File: src/rtl/fetch_pkg.sv
// Fetch unit shared types: FSM state enum, reset PC, PC step and HLT opcode.
// Also a small helper that recognises the HLT opcode in an instruction word.
package fetch_pkg;

  typedef enum logic [1:0] {
    ST_FETCH = 2'd0,
    ST_DROP  = 2'd1,
    ST_HOLD  = 2'd2,
    ST_HALT  = 2'd3
  } state_e;

  localparam logic [15:0] RESET_PC = 16'h0000;
  localparam logic [15:0] PC_INC   = 16'h0002;
  localparam logic [3:0]  OPC_HLT  = 4'hF;

  function automatic logic is_hlt(input logic [15:0] ins);
    return ins[15:12] == OPC_HLT;
  endfunction

endpackage

File: src/rtl/addsub_16bit.sv
// 16-bit modulo adder/subtractor: sum = a + b (sub=0) or a - b (sub=1).
// Ports: a, b (operands), sub (select), sum (result, carry dropped).
module addsub_16bit (
  input  logic [15:0] a,
  input  logic [15:0] b,
  input  logic        sub,
  output logic [15:0] sum
);

  logic [15:0] b_x;

  assign b_x = b ^ {16{sub}};
  assign sum = a + b_x + {15'd0, sub};

endmodule

File: src/rtl/fetch_unit.sv
// Instruction fetch stage: PC, imem handshake, one-entry skid, IF/ID register.
// Ports: clk, rst, stall, redirect/redirect_pc in; imem_req/imem_addr out,
// imem_ready/imem_data in; inst_valid, inst, inst_pc_plus_two, halted out.
// Optional HLT stop enabled by defining FETCH_HALT_EN.
module fetch_unit
  import fetch_pkg::*;
(
  input  logic        clk,
  input  logic        rst,
  input  logic        stall,
  input  logic        redirect,
  input  logic [15:0] redirect_pc,
  output logic        imem_req,
  output logic [15:0] imem_addr,
  input  logic        imem_ready,
  input  logic [15:0] imem_data,
  output logic        inst_valid,
  output logic [15:0] inst,
  output logic [15:0] inst_pc_plus_two,
  output logic        halted
);

`ifdef FETCH_HALT_EN
  localparam logic HALT_EN = 1'b1;
`else
  localparam logic HALT_EN = 1'b0;
`endif

  state_e      state_q, state_d;
  logic [15:0] pc_q, pc_d;
  logic [15:0] drop_q, drop_d;
  logic [15:0] sk_inst_q, sk_inst_d;
  logic [15:0] sk_pc_q, sk_pc_d;
  logic [15:0] sk_pc2_q, sk_pc2_d;
  logic [15:0] inst_q, inst_d;
  logic [15:0] pc2_q, pc2_d;
  logic        valid_q, valid_d;
  logic        halted_q, halted_d;
  logic [15:0] pc_inc;
  logic [15:0] rpc;

  addsub_16bit u_inc (
    .a   (pc_q),
    .b   (PC_INC),
    .sub (1'b0),
    .sum (pc_inc)
  );

  assign rpc = redirect_pc & 16'hFFFE;

  // DROP keeps presenting the abandoned address until its response lands.
  assign imem_req  = (state_q == ST_FETCH) || (state_q == ST_DROP);
  assign imem_addr = (state_q == ST_DROP) ? drop_q : pc_q;

  assign inst_valid       = valid_q;
  assign inst             = inst_q;
  assign inst_pc_plus_two = pc2_q;
  assign halted           = HALT_EN & halted_q;

  always_comb begin
    state_d   = state_q;
    pc_d      = pc_q;
    drop_d    = drop_q;
    sk_inst_d = sk_inst_q;
    sk_pc_d   = sk_pc_q;
    sk_pc2_d  = sk_pc2_q;
    inst_d    = inst_q;
    pc2_d     = pc2_q;
    valid_d   = valid_q;
    halted_d  = halted_q;
    if (redirect) begin
      pc_d     = rpc;
      valid_d  = 1'b0;
      halted_d = 1'b0;
      unique case (state_q)
        ST_FETCH: begin
          if (!imem_ready) begin
            drop_d  = pc_q;
            state_d = ST_DROP;
          end
        end
        ST_DROP: begin
          if (imem_ready) state_d = ST_FETCH;
        end
        default: state_d = ST_FETCH;
      endcase
    end else begin
      unique case (state_q)
        ST_FETCH: begin
          if (imem_ready) begin
            if (!stall || !valid_q) begin
              inst_d  = imem_data;
              pc2_d   = pc_inc;
              valid_d = 1'b1;
              if (HALT_EN && is_hlt(imem_data)) begin
                state_d  = ST_HALT;
                halted_d = 1'b1;
              end else begin
                pc_d = pc_inc;
              end
            end else begin
              sk_inst_d = imem_data;
              sk_pc_d   = pc_q;
              sk_pc2_d  = pc_inc;
              pc_d      = pc_inc;
              state_d   = ST_HOLD;
            end
          end else if (!stall) begin
            valid_d = 1'b0;
          end
        end
        ST_DROP: begin
          if (imem_ready) state_d = ST_FETCH;
        end
        ST_HOLD: begin
          if (!stall) begin
            inst_d  = sk_inst_q;
            pc2_d   = sk_pc2_q;
            valid_d = 1'b1;
            state_d = ST_FETCH;
            // pc already moved past the skid entry; rewind it to the HLT.
            if (HALT_EN && is_hlt(sk_inst_q)) begin
              state_d  = ST_HALT;
              halted_d = 1'b1;
              pc_d     = sk_pc_q;
            end
          end
        end
        ST_HALT: begin
          if (!stall) valid_d = 1'b0;
        end
        default: state_d = ST_FETCH;
      endcase
    end
  end

  always_ff @(posedge clk) begin
    if (rst) begin
      state_q   <= ST_FETCH;
      pc_q      <= RESET_PC;
      drop_q    <= RESET_PC;
      sk_inst_q <= 16'h0000;
      sk_pc_q   <= 16'h0000;
      sk_pc2_q  <= 16'h0000;
      inst_q    <= 16'h0000;
      pc2_q     <= 16'h0000;
      valid_q   <= 1'b0;
      halted_q  <= 1'b0;
    end else begin
      state_q   <= state_d;
      pc_q      <= pc_d;
      drop_q    <= drop_d;
      sk_inst_q <= sk_inst_d;
      sk_pc_q   <= sk_pc_d;
      sk_pc2_q  <= sk_pc2_d;
      inst_q    <= inst_d;
      pc2_q     <= pc2_d;
      valid_q   <= valid_d;
      halted_q  <= halted_d;
    end
  end

endmodule

File: config.mk
export PLATFORM = ihp-sg13g2
export DESIGN_NAME = fetch_unit
export DESIGN_NICKNAME = d
export VERILOG_FILES = /design/src/rtl/fetch_pkg.sv /design/src/rtl/addsub_16bit.sv /design/src/rtl/fetch_unit.sv
export SDC_FILE = /design/constraint.sdc
export NUM_CORES = 1
export LEC_CHECK = 0
export ABC_AREA = 0
export BUFFER_PORTS_ARGS = -buffer_cell sg13g2_buf_4
export CAP_MARGIN = 20
export CORE_MARGIN = 20
export CORE_UTILIZATION = 57
export CTS_CLUSTER_SIZE = 5
export DETAILED_ROUTE_END_ITERATION = 6
export PLACE_DENSITY = 0.82
export SLEW_MARGIN = 20
export SYNTH_ARGS = -nofsm -noshare
export SYNTH_HDL_FRONTEND = slang
export SYNTH_SLANG_ARGS = --single-unit
File: constraint.sdc
create_clock -name clk -period 2.33 [get_ports clk]
set_input_delay 0.1165 -clock clk [delete_from_list [all_inputs] [get_ports clk]]
set_output_delay 0.1165 -clock clk [all_outputs]
set_load 0.005 [all_outputs]
; ---- After elaboration in Yosys (flattened, before gate mapping)
; Index checks and enable logic that the tools add are counted.
[word_totals]
regBits = 99
out_inout_bits = 51
wordCells = 67
[classes]
add_sub_neg = 1
n_eq_ne = 11
n_mux = 25
bitwise = 3
reduce_logical = 18
[op_table]
columns = cell, n
row1 = $mux 16, 10
row2 = $pmux 16 s2, 2
row3 = $add 16x2->16 const B, 1
row4 = $mux 2, 6
row5 = $ne 3x3->1 const B, 4
row6 = $reduce_and 5->1, 2
row7 = $pmux 2 s3, 1
row8 = $reduce_and 3->1, 2
row9 = $reduce_bool 2->1, 3
row10 = $eq 2x2->1 const B, 2
row11 = $mux 1, 4
row12 = $ne 2x2->1 const B, 2
row13 = $pmux 2 s2, 1
row14 = $reduce_and 2->1, 2
row15 = $reduce_and 4->1, 1
row16 = $reduce_bool 4->1, 1
row17 = $ne 3x2->1 const B, 1
row18 = $not 1->1, 3
row19 = $pmux 1 s3, 1
row20 = $reduce_bool 3->1, 1
row21 = $eq 2x1->1 const B, 1
row22 = $logic_not 1->1, 2
row23 = $logic_not 2->1, 1
row24 = $logic_or 1x1->1, 2
row25 = 2 further kinds, 2

; ---- Logic depth before layout (Yosys ltp)
; Gate-level depths: netlist (run 1).
[depth]
ltp_word = 6
depth_mapped = 9
mapped_depth_nobuf = 5

; ---- By module
; Synthesis (run 1) repeated with hierarchy kept, for this count alone.
[unflattened]
hier_cells = 806
area_unflattened_um2 = 11981.9
[by_module_without_submodules]
columns = mod, n_inst, cells_per_inst, area_per_inst_um2
row1 = fetch_unit, 1, 542, 9253.4
row2 = addsub_16bit, 1, 264, 2728.5

; ---- Worst setup path before layout (run 1)
; OpenSTA, ideal clock, no wires.
[synth_timing]
kind = flip-flop to flip-flop
startpoint = register pc_q[4]
endpoint = register pc2_q[15], in the netlist inst_pc_plus_two[15]
setup_time_ns = 0.129
arrival_ns = 1.003
setup_slack_ns = 1.198
stages_incl_launch_ff = 8
synth_period_minus_slack_ns = 1.132
path_cell_list = dfrbpq_1 > buf_8 > and4_1 > buf_8 > and4_1 > nand4_1 > xor2_1 > o21ai_1
[synth_via]
elab_chain_cells = 4
[synth_lines]
columns = element, line_no
row1 = from (decl), fetch_unit.sv:30  ; logic [15:0] pc_q, pc_d;
row2 = from (signal assigned), fetch_unit.sv:151  ; pc_q <= pc_d;
row3 = $add 16x2->16, addsub_16bit.sv:13  ; assign sum = a + b_x + {15'd0, sub};
row4 = $mux 16, fetch_unit.sv:91  ; if (!stall || !valid_q) begin
row5 = $mux 16, fetch_unit.sv:90  ; if (imem_ready) begin
row6 = $pmux 16 s2, fetch_unit.sv:88  ; unique case (state_q)
row7 = to (signal assigned), fetch_unit.sv:157  ; pc2_q <= pc2_d;
row8 = to (decl), fetch_unit.sv:36  ; logic [15:0] pc2_q, pc2_d;
; Every way passes these cells. The select of a mux whose other input is x is not followed.
; A chain may end at the register's enable or synchronous reset.

; ---- Worst setup path in the final report (run 1)
[layout_timing]
startpoint = register state_q[0]
endpoint = output imem_addr[7]
[layout_via]
elab_chain_cells = 2
[layout_lines]
columns = element, line_no
row1 = from (decl), fetch_unit.sv:29  ; state_e state_q, state_d;
row2 = from (signal assigned), fetch_unit.sv:150  ; state_q <= state_d;
row3 = $eq 2x1->1, fetch_unit.sv:53  ; assign imem_addr = (state_q == ST_DROP) ? drop_q : pc_q;
row4 = $mux 16, fetch_unit.sv:53
row5 = to (decl), fetch_unit.sv:14  ; output logic [15:0] imem_addr,
; Every way passes these cells.

==> out/metrics.csv, run 1 <==
stage;metric;value;unit
timing;min_period;1.70;ns
place;hpwlAfterDp;14000;µm
cells_and_area;area_growth;28.3;%
global_route;grt_pass1_wl;30000;µm
floorplan;initial_core_util;60.3;%
routing;wl_per_cell;23.4;µm
routing;dr.pass1.iters;5;
setup_path;cp_data_arrival_time;1.59;ns
timing;finalHoldViolCount;0;
clock_network;cts_tree;done;
setup_path;crit_family;buffers and inverters;
routing;avgViaCountPerCell;5.69;
cells_and_area;instances_no_fill;800;
clock_network;cts.sink_count;95;
timing;timing.setup.tns;0;ns
setup_path;cp-end-kind;primary output;
global_route;grt_pass1_vias;4638;
floorplan;pin_count;88;
setup_path;critical-path-max-stage-delay;0.30;ns
yosys;synth.avg_cell_area;15.9;µm²
cells_and_area;drive_gt1_share;13.3;%
clock_network;htree_levels;4;
power;irDropWorstVdd;7.99;mV
clock_network;cts_root_buf;buf_4;
setup_path;cp_max_fo;8;
setup_path;path_cells;inv_1, nor2_1, buf_1, mux2_1, buf_4;
cells_and_area;post-route-util;77.4;%
routing;route.vias.total;4553;
yosys;ys_types;33;
setup_path;reg2regPathDepth;6;
clock_network;numCtsBuffers;17;
yosys;ys_warn_count;1;
timing;fin_crit_sh;73.2;%
cells_and_area;fin_area;0.0119;mm²
setup_path;timing.critical_path.buf_inv;3;
cells_and_area;n_fill_cell;637;
global_route;gr-usage-all-layers;9.23;%
place;placed_area;0.0109;mm²
routing;drtAntennaViolNets;0;
setup_path;start_kind;flop;
clock_network;cts.clk_slew.worst_paths;0.04;ns
yosys;synth_top_area_cell;dfrbpq_1;
setup_path;critical_path_required;2.21;ns
yosys;synth-seq-cells;95;
clock_network;hold_buffers;33;
run_status;status;finished, violations left;
clock_network;postCtsResizedCells;0;
power;p_leak;301;nW
run_status;violations;max-fanout violations;
setup_path;worst-path-stages;5;
floorplan;die_w;167;µm
power;power;3.55;mW
floorplan;die_y;167;µm
clock_network;postCtsSetupBuffers;0;
routing;first_iter_violations;321;
floorplan;n_tap_cell;0;
yosys;synth_cells;580;
cells_and_area;layout_commonest_cell;nand2_1;
min_path;hold_class;primary input to flop;
clock_network;ctsLongestPathBuffers;2;
timing;clock.fmax;0.587;GHz
setup_path;slowest_stage;nor2_1;
cells_and_area;nNetsFinal;838;
cells_and_area;antennaDiodeCount;0;
yosys;ys_seq_area_share;50.4;%
timing;setup_violations;0;
min_path;whs_path_depth;3;
power;power_density;299;mW/mm²
timing;rsz0062_at_grt;no;
cells_and_area;layout_common_cells;nand2_1 (99), dfrbpq_1 (95), tiehi (95);
yosys;yosys-top-cells-area;dfrbpq_1 (50%), nand2_1 (7.8%), a21oi_1 (7.1%), nor2_1 (5.8%), mux2_1 (5.5%);
timing;skew;0.00717;ns
routing;drc;0;
timing;drv_fanout;1;
place;dpl.cell_count;749;
place;io_buffers;83;
global_route;grt_max_degree;17;
timing;maxSlewViolCount;0;
yosys;syn-cell-area;0.00924;mm²
floorplan;coreArea;0.0153;mm²
floorplan;num_rows;32;
yosys;synth_top_area_share;50.4;%
routing;wl;18800;µm
global_route;grt-ovfl-total;0;
timing;slew_headroom;83.9;%
flow_run;maxCapViolations;0;
setup_path;criticalPathCategory;flop to primary output;
timing;worst_pin_slew;0.405;ns
floorplan;dieArea;0.0280;mm²
global_route;antenna_found_initial;0;
place;gp_congestion;0.516;
clock_network;clock_latency;0.34;ns
==> flip-flops by register name, indices dropped and copies added, names as in the netlist <==
name and flops:
drop_q 15, inst 16, inst_pc_plus_two 15, pc_q 15, inst_valid 1, sk_pc2_q 15
state_q 2, sk_inst_q 16
==> cell families (layout without fill, tap and decap cells) <==
family / count (synthesis) / after routing / share of synthesized area, %
buffers and inverters: 73 / 197 / 7.11
AOI/OAI and AO/OA: 114 / 114 / 11.4
DFF: 95 / 95 / 50.4
xor gates and xnor gates: 28 / 28 / 4.40
muxes: 28 / 28 / 5.50
and+or+nand+nor: 240 / 240 / 21.1
other: 2 / 98 / 0.157
==> report_power, final <==
part	switching [mW]	internal [mW]
sequential	0.0338	2.27
combinational	0.154	0.164
clock	0.403	0.520
total	0.591	2.96
==> worst paths after layout <==
kind / startpoint / slack (ns) / endpoint
min reg2reg: inst_pc_plus_two[10]$_SDFFE_PP0P_ / 0.30 / inst_pc_plus_two[10]$_SDFFE_PP0P_
max reg2reg: pc_q[1]$_SDFFE_PP0P_ / 0.80 / pc_q[14]$_SDFFE_PP0P_
max: state_q[0]$_SDFFE_PP0P_ / 0.63 / imem_addr[7]
min: redirect / 0.05 / state_q[0]$_SDFFE_PP0P_
==> stage by stage <==
stage / hold WS, ns / setup slack, ns
floorplan: 0.222 / 1.20
global placement: 0.274 / 0.902
detailed placement: 0.274 / 0.844
CTS: 0.0284 / 0.627
global route: 0.0437 / 0.516
finish: 0.0493 / 0.625
==> cell type report <==
type	count	area, µm²	area share, %
flip-flops and latches	95	4650	39.3
multi-input cells	410	3920	33.0
clock inverters	1	5.44	0.0459
inverters	13	72.6	0.612
tie cells	98	711	6.00
clock buffers	17	392	3.31
repair buffers	166	2110	17.8
==> per-layer routing <==
| layer | routed length (µm) | GRT usage [%] | share of wire (%) | vias to the layer above |
|---|---|---|---|---|
| Metal1 | - | - | - | 2339 |
| Metal2 | 10300 | 25.1 | 55 | 2068 |
| Metal3 | 7620 | 13.2 | 41 | 146 |
| Metal4 | 803 | 0.0479 | 4.3 | 0 |
| Metal5 | 0 | 0 | 0 | - |
==> cells in the mapped netlist <==
cell type / instances
a21o_1: 3
a21oi_1: 72
a221oi_1: 1
a22oi_1: 1
and2_1: 2
and3_1: 2
and3_2: 2
and4_1: 3
buf_1: 28
buf_2: 22
buf_4: 6
buf_8: 4
dfrbpq_1: 95
inv_1: 12
inv_2: 1
mux2_1: 28
nand2_1: 99
nand2_2: 1
nand2b_1: 1
nand3_1: 15
nand4_1: 10
nor2_1: 74
nor2b_1: 1
nor3_1: 23
nor4_1: 2
nor4_2: 2
o21ai_1: 37
or2_1: 2
or4_1: 1
tiehi: 1
tielo: 1
xnor2_1: 20
xor2_1: 8
==> tightest hold or removal path, delay by kind of cell <==
kind / cells / cell delay [ns]
buffers and inverters: 1 / 0.07
AND/OR/NAND/NOR: 2 / 0.18
No activity file was read; power rests on OpenSTA's default activity.
==> run 2, diff against run 1 <==
Settings changed: ABC_AREA 0 to 1, CORE_UTILIZATION 57 to 51, PLACE_DENSITY 0.82 to 0.78.
Clock period 2.33 ns to 1.4 ns, I/O delays scaled along.
==> out/metrics.csv, run 2 <==
stage;metric;value;unit
global_route;grt_max_degree;17;
floorplan;pin_count;88;
timing;clock.fmax;0.713;GHz
power;irDropWorstVdd;11.3;mV
setup_path;critical-path-max-stage-delay;0.19;ns
setup_path;start_kind;flop;
cells_and_area;layout_common_cells;a21oi_1 (120), tiehi (95), dfrbpq_1 (93);
yosys;synthMuxAreaShare;0;%
routing;drtAntennaViolNets;0;
timing;worst_hold_slack;0.0943;ns
floorplan;coreArea;0.0162;mm²
timing;min_period;1.40;ns
run_status;status;finished, violations left;
setup_path;cp_data_arrival_time;1.62;ns
yosys;synth.avg_cell_area;15.1;µm²
routing;wl_metal4;456;µm
floorplan;die_w;170;µm
clock_network;cts.sink_count;95;
floorplan;n_tap_cell;0;
yosys;synth-seq-cells;95;
floorplan;num_rows;33;
yosys;synth_top_area_cell;dfrbpq_1;
run_status;violations;max-fanout violations, negative setup slack;
setup_path;path_cells;nand2_2, nor3_2, nand4_1, nor3_2, nand3_1, nor3_2, nand2_1, nand2_2, nand3_1, nand2_1, a21oi_2;
floorplan;die_y;170;µm
timing;finalHoldViolCount;0;
place;gp_congestion;0.498;
setup_path;criticalPathCategory;flop to flop;
timing;setup_violations;1;
global_route;grt_use_metal2;24.5;%
clock_network;clock_latency;0.34;ns
floorplan;initial_core_util;53.3;%
timing;layout_setup_ws;-0.00270;ns
timing;maxSlewViolCount;0;
timing;worst_pin_slew;0.226;ns
clock_network;cts_root_buf;buf_4;
cells_and_area;layout_commonest_cell;a21oi_1;
setup_path;critical_path_required;1.62;ns
routing;first_iter_violations;232;
yosys;synth_comb_area_leader;compound AO/OA/AOI/OAI gates;
floorplan;dieArea;0.0289;mm²
clock_network;cts_tree;done;
global_route;grt_pass1_wl;28800;µm
place;io_buffers;83;
yosys;ys_seq_area_share;54.0;%
yosys;syn-cell-area;0.00861;mm²
yosys;synth-simple-area-share;10.1;%
setup_path;cp-end-kind;flop;
setup_path;timing.critical_path.buf_inv;0;
cells_and_area;drive_gt1_share;16.3;%
yosys;ys_warn_count;1;
global_route;gr-usage-all-layers;8.58;%
setup_path;cp_common_cell;nor3_2;
clock_network;numCtsBuffers;17;
power;power_density;528;mW/mm²
timing;rsz0062_at_grt;yes;
power;p_leak;350;nW
yosys;synth_cells;572;
place;placed_area;0.0109;mm²
clock_network;htree_levels;4;
flow_run;maxCapViolations;0;
global_route;use_metal4;0;%
yosys;synthFlopType;dfrbpq_1;
routing;wl_metal3;6770;µm
cells_and_area;nNetsFinal;881;
clock_network;cts.clk_slew.worst_paths;0.04;ns
timing;fin_crit_sh;100;%
global_route;antenna_found_initial;0;
setup_path;slowest_stage;dfrbpq_1;
routing;route.vias.total;4561;
routing;wl;17900;µm
routing;wl_metal2;10600;µm
clock_network;ctsLongestPathBuffers;2;
timing;slew_headroom;91.0;%
global_route;grt-busiest-layer;Metal2;
routing;wl_per_cell;21.2;µm
yosys;yosys-top-cells-count;a21oi_1 (122), dfrbpq_1 (95), o21ai_1 (91);
yosys;synth_top_area_share;54.0;%
global_route;metal3_usage;11.4;%
routing;drc;0;
routing;avgViaCountPerCell;5.41;
yosys;ys_types;26;
timing;timing.setup.tns;-0.00270;ns
yosys;yosysMostFrequentCell;a21oi_1;
cells_and_area;post-route-util;73.6;%
place;hpwlAfterDp;14100;µm
setup_path;crit_family;simple AND/OR/NAND/NOR gates;
min_path;hold_class;primary input to flop;
yosys;synthXorXnorAreaFrac;1.35;%
yosys;yosys-top-cells-area;dfrbpq_1 (54%), a21oi_1 (13%), o21ai_1 (9.6%), inv_1 (4.7%), nand2_1 (3.9%);
timing;skew;0.00557;ns
cells_and_area;fin_area;0.0119;mm²
global_route;grt_pass1_vias;4538;
yosys;synth-compound-area-share;25.4;%
routing;dr.pass1.iters;4;
cells_and_area;area_growth;38.2;%
cells_and_area;antennaDiodeCount;0;
global_route;grt-ovfl-total;0;
timing;drv_fanout;1;
setup_path;rrSetupSlack;-0.003;ns
setup_path;cp_max_fo;3;
## run 2: changes by cell type in the layout (fill, tap and decap cells not counted), sizes merged, moves of 18 or more
cell	previous run	this run
inv	14	77
o21ai	37	91
a21oi	72	124
nand2	100	48
buf	150	186
nor2	74	41
mux2	28	0
nor3	23	5
## run 2: repair_timing
action                     4_1_cts  5_1_grt
gates resized for setup          5       11
hold buffers                    34        0
gates cloned                     0        0
setup endpoints to repair        9       30
hold endpoints to repair        49        0
setup buffers                    0        4
## run 2: kinds of logic after synthesis
logic type,count (synthesis)
flip-flops,95
AO/OA/AOI/OAI,235
buffers and inverters,122
other,2
XOR/XNOR,8
AND/OR/NAND/NOR,110
## run 2: report_power, final
group	internal (mW)	switching [mW]
Clock	0.864	0.654
Sequential	3.89	0.0713
Combinational	0.413	0.394
Total	5.16	1.12
## run 2: path summary, 6_finish.rpt
path	from	endpoint	cells past startpoint
worst min-delay path	stall	inst_valid$_SDFFE_PP0P_	5
worst max register to register	pc_q[1]$_SDFFE_PP0P_	inst_pc_plus_two[15]$_SDFFE_PP0P_	11
worst max-delay path	pc_q[1]$_SDFFE_PP0P_	inst_pc_plus_two[15]$_SDFFE_PP0P_	11
worst min register to register	drop_q[6]$_SDFFE_PP0P_	drop_q[6]$_SDFFE_PP0P_	2
## run 2: layout make-up
type | count | area [µm²]
Timing Repair Buffer | 203 | 2520
Fill cell | 748 | 4260
Clock inverter | 1 | 5.44
Inverter | 76 | 419
Multi-Input combinational cell | 353 | 3200
Sequential cell | 95 | 4660
Tie cell | 98 | 711
Clock buffer | 17 | 392
## run 2: worst register-to-register path, stage delays in order, from the launching register on
cell and delay (ns):
dfrbpq_1 0.19, nand2_2 0.06, nor3_2 0.09, nand4_1 0.16, nor3_2 0.13, nand3_1 0.16, nor3_2 0.14, nand2_1 0.11
nand2_2 0.06, nand3_1 0.07, nand2_1 0.05, a21oi_2 0.05
## run 2: per-stage QoR
step                      worst slack [ns]  power [mW]  cells
final                             -0.00270        6.28    843
after global routing                -0.138        6.49    843
after CTS                          0.00752        6.30    839
after detailed placement           0.00213        4.72    787
after global placement              0.0521        4.69    786
after floorplan                     -0.140        4.32    668
## run 2: per-layer routing
layer,vias up,share of wire [%]
Metal3,97,38
Metal1,2424,-
Metal2,2038,60
Metal5,-,0.034
Metal4,2,2.6
==> run 3, diff against run 2 <==
Settings changed: CORE_UTILIZATION 51 to 56, PLACE_DENSITY 0.78 to 0.81.
Clock period 1.4 ns to 1.3 ns, I/O delays scaled along.
==> out/metrics.csv, run 3 (synthesized netlist as in run 2, its figures left out) <==
stage;metric;value;unit
cells_and_area;area_growth;38.8;%
timing;slew_headroom;88.0;%
setup_path;criticalPathCategory;flop to flop;
power;power_density;564;mW/mm²
global_route;grt_pass1_wl;29000;µm
timing;worst_pin_slew;0.300;ns
timing;maxSlewViolCount;0;
routing;wl_metal2;10600;µm
power;irDropWorstVdd;11.2;mV
routing;first_iter_violations;342;
timing;min_period;1.49;ns
place;hpwlAfterDp;14100;µm
routing;wl_metal3;6960;µm
setup_path;timing.critical_path.buf_inv;0;
cells_and_area;antennaDiodeCount;0;
cells_and_area;layout_common_cells;a21oi_1 (120), tiehi (95), o21ai_1 (91);
clock_network;cts_tree;done;
routing;wl_per_cell;21.6;µm
global_route;antenna_found_initial;0;
timing;timing.setup.tns;-2.08;ns
clock_network;clock_latency;0.33;ns
cells_and_area;layout_commonest_cell;a21oi_1;
run_status;status;finished, violations left;
floorplan;num_rows;32;
floorplan;dieArea;0.0269;mm²
setup_path;cp_common_cell;nor3_2;
setup_path;critical_path_required;1.50;ns
timing;setup_violations;18;
global_route;grt_max_degree;17;
setup_path;rrSetupSlack;-0.19;ns
setup_path;crit_family;simple AND/OR/NAND/NOR gates;
setup_path;path_cells;nand2_2, nor3_2, nand4_1, nor3_2, nand3_1, nor3_2, xnor2_1, o21ai_1, a21oi_1;
clock_network;cts_root_buf;buf_4;
setup_path;cp-end-kind;flop;
floorplan;die_y;164;µm
setup_path;start_kind;flop;
routing;avgViaCountPerCell;5.50;
cells_and_area;nNetsFinal;891;
floorplan;coreArea;0.0150;mm²
clock_network;cts.sink_count;95;
place;io_buffers;83;
timing;rsz0062_at_grt;yes;
floorplan;pin_count;88;
power;power;6.75;mW
run_status;violations;max-fanout violations, negative setup slack;
clock_network;cts.clk_slew.worst_paths;0.04;ns
global_route;grt-ovfl-total;0;
global_route;grt_pass1_vias;4594;
flow_run;maxCapViolations;0;
global_route;gr-usage-all-layers;9.35;%
setup_path;slowest_stage;nand4_1;
setup_path;cp_max_fo;3;
routing;wl_metal4;902;µm
clock_network;htree_levels;4;
place;dpl.cell_count;790;
routing;drc;0;
routing;dr.pass1.iters;4;
floorplan;initial_core_util;57.5;%
floorplan;n_tap_cell;0;
setup_path;critical-path-max-stage-delay;0.20;ns
timing;skew;0.00535;ns
cells_and_area;instances_no_fill;853;
setup_path;cp_data_arrival_time;1.69;ns
clock_network;ctsLongestPathBuffers;2;
power;p_leak;279;nW
clock_network;numCtsBuffers;17;
cells_and_area;n_fill_cell;605;
timing;clock.fmax;0.673;GHz
place;gp_congestion;0.497;
min_path;hold_class;primary input to flop;
cells_and_area;drive_gt1_share;17.2;%
timing;finalHoldViolCount;0;
routing;route.vias.total;4689;
routing;wl;18400;µm
timing;drv_fanout;1;
floorplan;die_w;164;µm
timing;fin_crit_sh;114;%
routing;drtAntennaViolNets;0;
timing;layout_setup_ws;-0.185;ns
[run 3: layer usage]
layer,up-vias,part of all wire (%),global-route usage (%)
Metal1,2440,-,-
Metal2,2063,57,25.7
Metal3,182,38,13.2
Metal4,4,4.9,0
Metal5,-,0.043,0
[run 3: final cells by class]
class / count / area [µm²] / share of cell area [%]
sequential: 95 / 4660 / 39.0
multi-input combinational: 353 / 3220 / 26.9
timing repair buffer: 213 / 2540 / 21.3
tie: 98 / 711 / 5.95
inverter: 76 / 423 / 3.54
clock buffer: 17 / 392 / 3.28
clock inverter: 1 / 5.44 / 0.0455
[run 3: worst paths after layout]
| check | startpoint | to | cells after the start |
|---|---|---|---|
| worst max register to register | pc_q[2]$_SDFFE_PP0P_ | inst_pc_plus_two[14]$_SDFFE_PP0P_ | 9 |
| worst max-delay path | pc_q[2]$_SDFFE_PP0P_ | inst_pc_plus_two[14]$_SDFFE_PP0P_ | 9 |
| worst min register to register | sk_inst_q[1]$_SDFFE_PP0P_ | sk_inst_q[1]$_SDFFE_PP0P_ | 2 |
| worst min-delay path | stall | inst_valid$_SDFFE_PP0P_ | 4 |
[run 3: repair_timing]
action | 4_1_cts | 5_1_grt
hold buffers | 34 | 0
hold endpoints to repair | 49 | 0
setup buffers | 46 | 9
pin swaps | 3 | 4
endpoints found under the setup margin | 28 | 71
resized for setup | 6 | 25
[run 3: metrics by stage]
stage               hold WS (ns)  setup slack (ns)  cell area (µm²)  util [%]
CTS                       0.0793            -0.150            11800      78.8
finish                     0.117            -0.185            12000      79.8
global route               0.120            -0.289            12000      79.8
global placement           0.223           -0.0456            10800      72.2
detailed placement         0.226            -0.132            10800      72.2
floorplan                  0.206            -0.240             9320         -
[run 3: power breakdown]
group,internal (mW),total [mW],switching (mW)
registers,4.19,4.26,0.0741
logic,0.430,0.869,0.440
clock network,0.929,1.62,0.688
total,5.55,6.75,1.20
[run 3: worst reg2reg max path: stages (launching register included)]
cell      delay [ns]
dfrbpq_2        0.19
nand2_2         0.06
nor3_2          0.10
nand4_1         0.20
nor3_2          0.15
nand3_1         0.17
nor3_2          0.14
xnor2_1         0.18
o21ai_1         0.10
a21oi_1         0.07
